File: src/rtl/wrr_arbiter.sv
`default_nettype none
// ============================================================================
// Module      : wrr_arbiter
// Description : N-way weighted round-robin arbiter with per-requester beat
//               budgets and zero-bubble handover between holders.
// Revision    : 1.0 - initial release
// ============================================================================
module wrr_arbiter #(
  parameter int N  = 4,
  parameter int CW = 4,
  parameter int IW = $clog2(N)
) (
  input  logic            clk,
  input  logic            rstn,
  input  logic            en,
  input  logic [N-1:0]    req_vld,
  input  logic [N*CW-1:0] weight,
  output logic [N-1:0]    o_grant,
  output logic            o_grant_vld,
  output logic [IW-1:0]   o_grant_id
);

  localparam logic [IW-1:0] c_last_id = IW'(N - 1);
  localparam logic [IW:0]   c_n       = (IW + 1)'(N);

  typedef enum logic [0:0] {
    S_IDLE  = 1'b0,
    S_GRANT = 1'b1
  } state_t;

  state_t         r_state, w_state_nxt;
  logic [N-1:0]   r_grant, w_grant_nxt;
  logic [IW-1:0]  r_id, w_id_nxt;
  logic [IW-1:0]  r_ptr, w_ptr_nxt;
  logic [CW-1:0]  r_cr, w_cr_nxt;

  logic [CW-1:0]  w_wt [N];
  logic [CW-1:0]  w_load;
  logic [IW-1:0]  w_release_ptr;
  logic [IW-1:0]  w_scan_ptr;
  logic [IW-1:0]  w_win;
  logic [IW:0]    w_sum;
  logic           w_any;
  logic           w_release;

  for (genvar gi = 0; gi < N; gi++) begin : g_wt
    assign w_wt[gi] = weight[gi*CW +: CW];
  end

  // On release the scan starts just past the holder, so the search runs in
  // the same edge as the release and the next holder follows without a gap.
  assign w_release_ptr = (r_id == c_last_id) ? '0 : r_id + IW'(1);
  assign w_scan_ptr    = (r_state == S_GRANT) ? w_release_ptr : r_ptr;
  assign w_release     = (r_state == S_GRANT) &&
                         (!req_vld[r_id] || (r_cr == CW'(1)));

  // Scan from the highest offset down so the nearest requester wins last.
  always_comb begin : p_search
    w_any = 1'b0;
    w_win = '0;
    w_sum = '0;
    for (int k = N - 1; k >= 0; k--) begin
      w_sum = {1'b0, w_scan_ptr} + (IW + 1)'(k);
      if (w_sum >= c_n) begin
        w_sum = w_sum - c_n;
      end
      if (req_vld[w_sum[IW-1:0]]) begin
        w_any = 1'b1;
        w_win = w_sum[IW-1:0];
      end
    end
  end

  assign w_load = (w_wt[w_win] == '0) ? CW'(1) : w_wt[w_win];

  always_comb begin : p_next
    w_state_nxt = r_state;
    w_grant_nxt = r_grant;
    w_id_nxt    = r_id;
    w_cr_nxt    = r_cr;
    w_ptr_nxt   = r_ptr;
    if (!en) begin
      w_state_nxt = S_IDLE;
      w_grant_nxt = '0;
      w_id_nxt    = '0;
      w_cr_nxt    = '0;
    end else begin
      case (r_state)
        S_IDLE: begin
          if (w_any) begin
            w_state_nxt = S_GRANT;
            w_grant_nxt = N'(1) << w_win;
            w_id_nxt    = w_win;
            w_cr_nxt    = w_load;
          end
        end
        S_GRANT: begin
          if (w_release) begin
            w_ptr_nxt = w_release_ptr;
            if (w_any) begin
              w_grant_nxt = N'(1) << w_win;
              w_id_nxt    = w_win;
              w_cr_nxt    = w_load;
            end else begin
              w_state_nxt = S_IDLE;
              w_grant_nxt = '0;
              w_id_nxt    = '0;
              w_cr_nxt    = '0;
            end
          end else begin
            w_cr_nxt = r_cr - CW'(1);
          end
        end
        default: begin
          w_state_nxt = S_IDLE;
          w_grant_nxt = '0;
          w_id_nxt    = '0;
          w_cr_nxt    = '0;
        end
      endcase
    end
  end

  always_ff @(posedge clk) begin : p_regs
    if (!rstn) begin
      r_state <= S_IDLE;
      r_grant <= '0;
      r_id    <= '0;
      r_cr    <= '0;
      r_ptr   <= '0;
    end else begin
      r_state <= w_state_nxt;
      r_grant <= w_grant_nxt;
      r_id    <= w_id_nxt;
      r_cr    <= w_cr_nxt;
      r_ptr   <= w_ptr_nxt;
    end
  end

  assign o_grant     = r_grant;
  assign o_grant_id  = r_id;
  assign o_grant_vld = (r_state == S_GRANT);

endmodule
`default_nettype wire
File: config.mk
export PLATFORM = asap7
export DESIGN_NAME = wrr_arbiter
export DESIGN_NICKNAME = d
export VERILOG_FILES = /design/src/rtl/wrr_arbiter.sv
export SDC_FILE = /design/constraint.sdc
export NUM_CORES = 1
export LEC_CHECK = 0
export ABC_AREA = 1
export BUFFER_PORTS_ARGS = -buffer_cell BUFx2_ASAP7_75t_R
export CAP_MARGIN = 20
export CORE_ASPECT_RATIO = 1.5
export CORE_MARGIN = 1
export CORE_UTILIZATION = 46
export CORNER = WC
export DETAILED_ROUTE_END_ITERATION = 8
export GPL_ROUTABILITY_DRIVEN = 0
export GPL_TIMING_DRIVEN = 0
export PLACE_DENSITY = 0.71
export SLEW_MARGIN = 5
export SYNTH_ARGS = -nofsm -noshare
export SYNTH_HDL_FRONTEND = slang
export SYNTH_SLANG_ARGS = --single-unit
File: constraint.sdc
# times in ps, capacitances in fF
create_clock -name clk -period 601 [get_ports clk]
set_input_delay 120.2 -clock clk [delete_from_list [all_inputs] [get_ports clk]]
set_output_delay 120.2 -clock clk [all_outputs]
set_load 10 [all_outputs]
# == Word-level counts from Yosys, hierarchy flattened ==
# Cells that the tools add are included.
# op_classes
add_sub_neg,9
n_mul,0
div_mod_pow,0
magnitude_cmp,10
eq_ne,4
shift,1
muxes,43
n_bitwise,2
reduce_logical,7
# op_table
cell,n
$mux W4,9
$mux W2,13
$pmux W4 S2,2
$lt A2 B3 Y1 const B,5
$ge A3 B3 Y1 const B,4
$mux W1,11
$bmux W1 S2,5
$bmux W4 S2,1
$sub A2 B1 Y2 const B,4
$add A2 B2 Y3 const B,2
$eq A4 B1 Y1 const B,1
$logic_not A4 Y1,1
$pmux W2 S2,1
$reduce_and A2 Y1,2
$shl A1 B2 Y4 const A,1
$sub A4 B1 Y4 const B,1
$add A2 B1 Y3 const B,1
$ge A2 B3 Y1 const B,1
$not A2 Y3,1
$reduce_and A3 Y1,1
$add A2 B1 Y2 const B,1
$eq A2 B2 Y1 const B,1
$ne A2 B1 Y1 const B,1
$ne A2 B2 Y1 const B,1
other kinds (5),5
# word_totals
reg_bits,13
latch_bits,0
ramBits,0
romBits,0
in_bits,23
n_memories,0

# == Logic depth before layout (Yosys ltp) ==
# depth
ltp_word,21
depth_mapped,18
mapped_depth_nobuf,16

# == Least setup slack after synthesis ==
# No wires, ideal clock.
# synth_path
path_type,register to register
startpoint,reg r_state (netlist: o_grant_vld)
endpoint,reg r_cr[0]
setup_ps,9.8
arrival_time_ps,596.0
setup_slack_ps,-4.8
stages_incl_launch_ff,17
period_less_slack_ps,605.8
cell_sequence,DFFHQNx1 -> BUFx12f -> INVx11 -> NAND2x2 -> NAND2x2 -> BUFx12f -> NAND2x2 -> AO21x1 -> AND2x2 -> AOI21x1 -> NOR2x2 -> INVx2 -> NOR2x1 -> AOI22x1 -> OAI21x1 -> OAI21x1 -> AOI21x1
# synth_between
elab_chain_cells,19
elab_cells_between_ends,45
classes_between,add/sub (7); order compare (4); eq/ne (1); mux (29); bitwise (2); reduce/logical (2)
# synth_rtl
element,line_no,source
"start, declared",31,"state_t r_state, w_state_nxt;"
"start signal, assigned",132,r_state <= w_state_nxt;
$mux W2,53,assign w_scan_ptr = (r_state == S_GRANT) ? w_release_ptr : r_ptr;
$add A2 B2 Y3,63,"w_sum = {1'b0, w_scan_ptr} + (IW + 1)'(k);"
$ge A3 B3 Y1 or $sub A2 B1 Y2 (tied branches),"64, 65",
$mux W2,64,if (w_sum >= c_n) begin
$bmux W1 S2,67,if (req_vld[w_sum[IW-1:0]]) begin
$mux W1 (not written as such),67,
$mux W2 (4 in series),67,
$not A2 Y3 (not written as such),74,assign w_load = (w_wt[w_win] == '0) ? CW'(1) : w_wt[w_win];
$bmux W4 S2,74,
$mux W4 (not written as such) (2 in series),74,
$logic_not A4 Y1,74,
$mux W4,74,
$mux W4,100,if (w_any) begin
$mux W4,98,if (w_release) begin
$pmux W4 S2,88,case (r_state)
"end signal, assigned",135,r_cr <= w_cr_nxt;
"end, declared",35,"logic [CW-1:0] r_cr, w_cr_nxt;"
# Parallel ways exist; a longest one is shown, timed or not. The select of a mux whose other input is x is not followed.
# A chain may end at the register's enable or synchronous reset.

# == Worst setup path in the final report ==
# Same ends and word-level chain as after synthesis.

==> metrics <==
outcome complete, no violations; # Max-Cap Violations 0; depth of the worst hold-timing path 1; design internal power 0.0000726 W; area of the die between 80 and 90 sq um; FILL cells 292; area growth from synthesis to final layout 33.0%; portion of total power attributed to sequential cells 19.5%; CP required 644 ps; fraction of power spent switching nets 46.0%; signal arrival time at the worst endpoint 633 ps; Initial DRT Pass Iterations 2; # hold bufs at CTS 0; number of global-route vias before repair 1822; main combinational cell family by area after synthesis compound AO/OA/AOI/OAI gates; worst relative slew slack 74.5%; Slew @ Worst Pin 81.5 ps; clk_skew 5.68 ps; capture point of the worst reg-to-reg path r_cr[0]$_SDFFE_PN0P_; post-route non-filler standard cell count 339; number of nets in the layout 299; final routed wirelength across all metal layers 456 um; Logic pwr share 71.6%; clock insertion delay at the later pin of the skew report 63 ps; RSZ-0062 raised after global routing true; TritonCTS clock tree done; setup slack on the worst flop-to-flop path 11 ps; count of antenna diodes in the layout 0; critical path launch point o_grant_vld$_SDFF_PN0_; adder and majority cell fraction of the synthesized area 0%; Die Ht 10.7 um; flip-flop and latch count after synthesis 13; Die X-Extent about 7.8 um; most common library cell in the layout ignoring fill and taps BUFx2_ASAP7_75t_R; DR vias/cell 5.55; Initial DRC Count 19; critical register-to-register path startpoint o_grant_vld$_SDFF_PN0_; std cell rows 32; time the worst path needs with I/O delays and setup 590 ps; via count 1883; share of the cycle needed by the critical path after routing 98.1%; yosys synthesis warning count 1; Inserted Clock Buffers 3; length in cells of the worst reg-to-reg path 17; number of top-level pins 30; detailed placement HPWL between 300 and 400 um; clock tree sinks 13; global-route wire length before repair 719 um; detailed-route DRC error count 0; leak pwr 383 nW; simple-gate share of the synthesized area about a third; fraction of layout cells with a size suffix above 1 roughly 43%; dpl cells approximately 300; worst setup slack after layout 11.4 ps; Peak supply drop 0.00187 V; Placeable Area 49.9 sq um; Root Buffer BUFx2_ASAP7_75t_R; clk slew on worst S/H paths 41 ps; gate count after technology mapping 208; maximum clock frequency 1.70 GHz; XOR/XNOR share of the synthesized area 3.43%; type of element launching the critical path flop; most frequent cells in the layout BUFx2_ASAP7_75t_R, INVx1_ASAP7_75t_R, AOI21x1_ASAP7_75t_R; leftover overflow at the end of global routing 0; worst min path class flop to flop; synthesized netlist net count roughly 230; final hold violation count 0; Port Buffers 29; combined area of all synthesized cells 23.4 sq um; clock network power share about 9%; path type of the worst setup path flop to flop; crit-path max FO 7; total negative setup slack 0 ps; effective utilization at floorplan 46.8%; Final ANT Viol Nets 0; post-synthesis area per instance 0.112 sq um; library cells used by synthesis 28; critical path capture point type flop; synthesized-area fraction occupied by ao, oa, aoi and oai cells a little over a third; clock tree buffer depth 2; power density of the placed cells between 4000 and 5000 nW/um^2; total global routing track utilization 6.64%; post-place setup slack -43.1 ps; max-slew violation total from the final report 0; post-synthesis sequential area ratio 16.2%; routed wire length per instance roughly 1.3 um; sw power 0.0000623 W; share of the core filled with cells 62.2%; pin count of the biggest net entering global routing 11; CTS H-tree depth 1; number of setup violations in the final report 0; termination of the worst setup path r_cr[0]$_SDFFE_PN0P_
[repair_timing]
item                                    in CTS  in global routing
endpoints found under the setup margin      10                  9
pin swaps                                    3                 17
resized for setup                            4                  6
cloned                                       0                  2
setup buffers                                7                 25
[how the worst min path moves through the flow]
stage	slack (ps)	end	from
2_1_floorplan	96	r_cr[3]$_SDFFE_PN0P_	r_cr[3]$_SDFFE_PN0P_
3_3_place_gp	102	r_cr[3]$_SDFFE_PN0P_	r_cr[3]$_SDFFE_PN0P_
3_5_place_dp	101	r_cr[3]$_SDFFE_PN0P_	r_cr[3]$_SDFFE_PN0P_
4_1_cts	101	r_cr[3]$_SDFFE_PN0P_	r_cr[3]$_SDFFE_PN0P_
5_1_grt	102	r_ptr[0]$_SDFFE_PN0P_	rstn
6_report	101	r_cr[3]$_SDFFE_PN0P_	r_cr[3]$_SDFFE_PN0P_
[power groups by stage]
| stage | registers (W) | logic [W] | clock network [W] |
|---|---|---|---|
| 3_3_place_gp | 0.0000273 | 0.0000816 | 0 |
| 6_report | 0.0000264 | 0.0000969 | 0.0000121 |
| 4_1_cts | 0.0000265 | 0.0000866 | 0.0000121 |
| 3_5_place_dp | 0.0000273 | 0.0000820 | 0 |
| 2_1_floorplan | 0.0000270 | 0.0000726 | 0 |
| 5_1_grt | 0.0000266 | 0.000101 | 0.0000128 |
[logic make-up (layout without fill, tap and decap cells)]
logic type             count (synthesis)  after routing
buffers and inverters                 46            113
XOR/XNOR                               5              5
flip-flops                            13             13
AO/OA/AOI/OAI                         71             71
AND/OR/NAND/NOR                       73             73
[area by class of cell]
type | instances | area, sq um | area share [%]
plain buffers | 5 | 0.860 | 2.77
clock buffers | 4 | 0.292 | 0.939
inverters | 41 | 2.13 | 6.85
multi-input cells | 149 | 16.9 | 54.4
flip-flops and latches | 13 | 3.79 | 12.2
well taps | 64 | 1.87 | 6.01
repair buffers | 63 | 5.22 | 16.8
[flip-flops by register name (all words and copies together), names as in the netlist]
register / flops
o_grant: 4
o_grant_vld: 1
r_cr: 4
r_ptr: 2
o_grant_id: 2
[cell usage after synthesis]
cell	n	share of area, %
INVx1_ASAP7_75t_R	36	6.7
AOI21x1_ASAP7_75t_R	24	12
OAI21x1_ASAP7_75t_R	21	10
NAND2x1_ASAP7_75t_R	19	7.1
NOR2x1_ASAP7_75t_R	16	6.0
DFFHQNx1_ASAP7_75t_R	13	16
AO21x1_ASAP7_75t_R	12	4.5
AND2x2_ASAP7_75t_R	11	4.1
NAND2x2_ASAP7_75t_R	8	5.0
AND3x1_ASAP7_75t_R	7	2.6
NOR3x1_ASAP7_75t_R	7	4.8
OA21x2_ASAP7_75t_R	6	2.6
NOR2x2_ASAP7_75t_R	4	2.5
XOR2x2_ASAP7_75t_R	4	2.7
AOI221x1_ASAP7_75t_R	3	2.6
AO32x1_ASAP7_75t_R	2	1.0
BUFx12f_ASAP7_75t_R	2	2.2
BUFx6f_ASAP7_75t_R	2	1.2
INVx2_ASAP7_75t_R	2	0.50
AO22x1_ASAP7_75t_R	1	0.56
AOI22x1_ASAP7_75t_R	1	0.62
BUFx2_ASAP7_75t_R	1	0.31
INVx11_ASAP7_75t_R	1	0.81
INVx3_ASAP7_75t_R	1	0.31
INVx5_ASAP7_75t_R	1	0.44
NAND3x1_ASAP7_75t_R	1	0.69
OA211x2_ASAP7_75t_R	1	0.50
XNOR2x2_ASAP7_75t_R	1	0.69
[metrics by stage]
| stage | area (sq um) | hold WS [ps] | total power, W |
|---|---|---|---|
| after floorplan | 23.4 | 96.4 | 0.0000997 |
| after global placement | 27.3 | 102 | 0.000109 |
| after detailed placement | 27.3 | 101 | 0.000109 |
| after CTS | 28.5 | 101 | 0.000125 |
| after global routing | 31.1 | 102 | 0.000141 |
| final | 31.1 | 101 | 0.000135 |
[critical path, stage by stage, from the launching register on]
cell                  delay (ps)
DFFHQNx1_ASAP7_75t_R          85
BUFx12_ASAP7_75t_R            51
NOR2x1_ASAP7_75t_R            26
NOR2x2_ASAP7_75t_R            30
BUFx3_ASAP7_75t_R             42
AOI21x1_ASAP7_75t_R           32
OAI21x1_ASAP7_75t_R           26
NAND2x1_ASAP7_75t_R           28
BUFx3_ASAP7_75t_R             31
OAI21x1_ASAP7_75t_R           18
NOR2x2_ASAP7_75t_R            32
BUFx6f_ASAP7_75t_R            34
NOR3x1_ASAP7_75t_R            18
OAI21x1_ASAP7_75t_R           25
NAND2x1_ASAP7_75t_R           26
NOR3x1_ASAP7_75t_R            26
OAI21x1_ASAP7_75t_R           17
AOI21x1_ASAP7_75t_R           21
[per-layer routing]
metal	global-route usage, %	wire length [um]	vias up
M1	-	-	810
M2	11.9	153	1003
M3	15.9	265	56
M4	1.89	24	14
M5	2.09	13	0
M6	0	0	0
M7	0	0	-
Power figures use the tool's default switching activity.
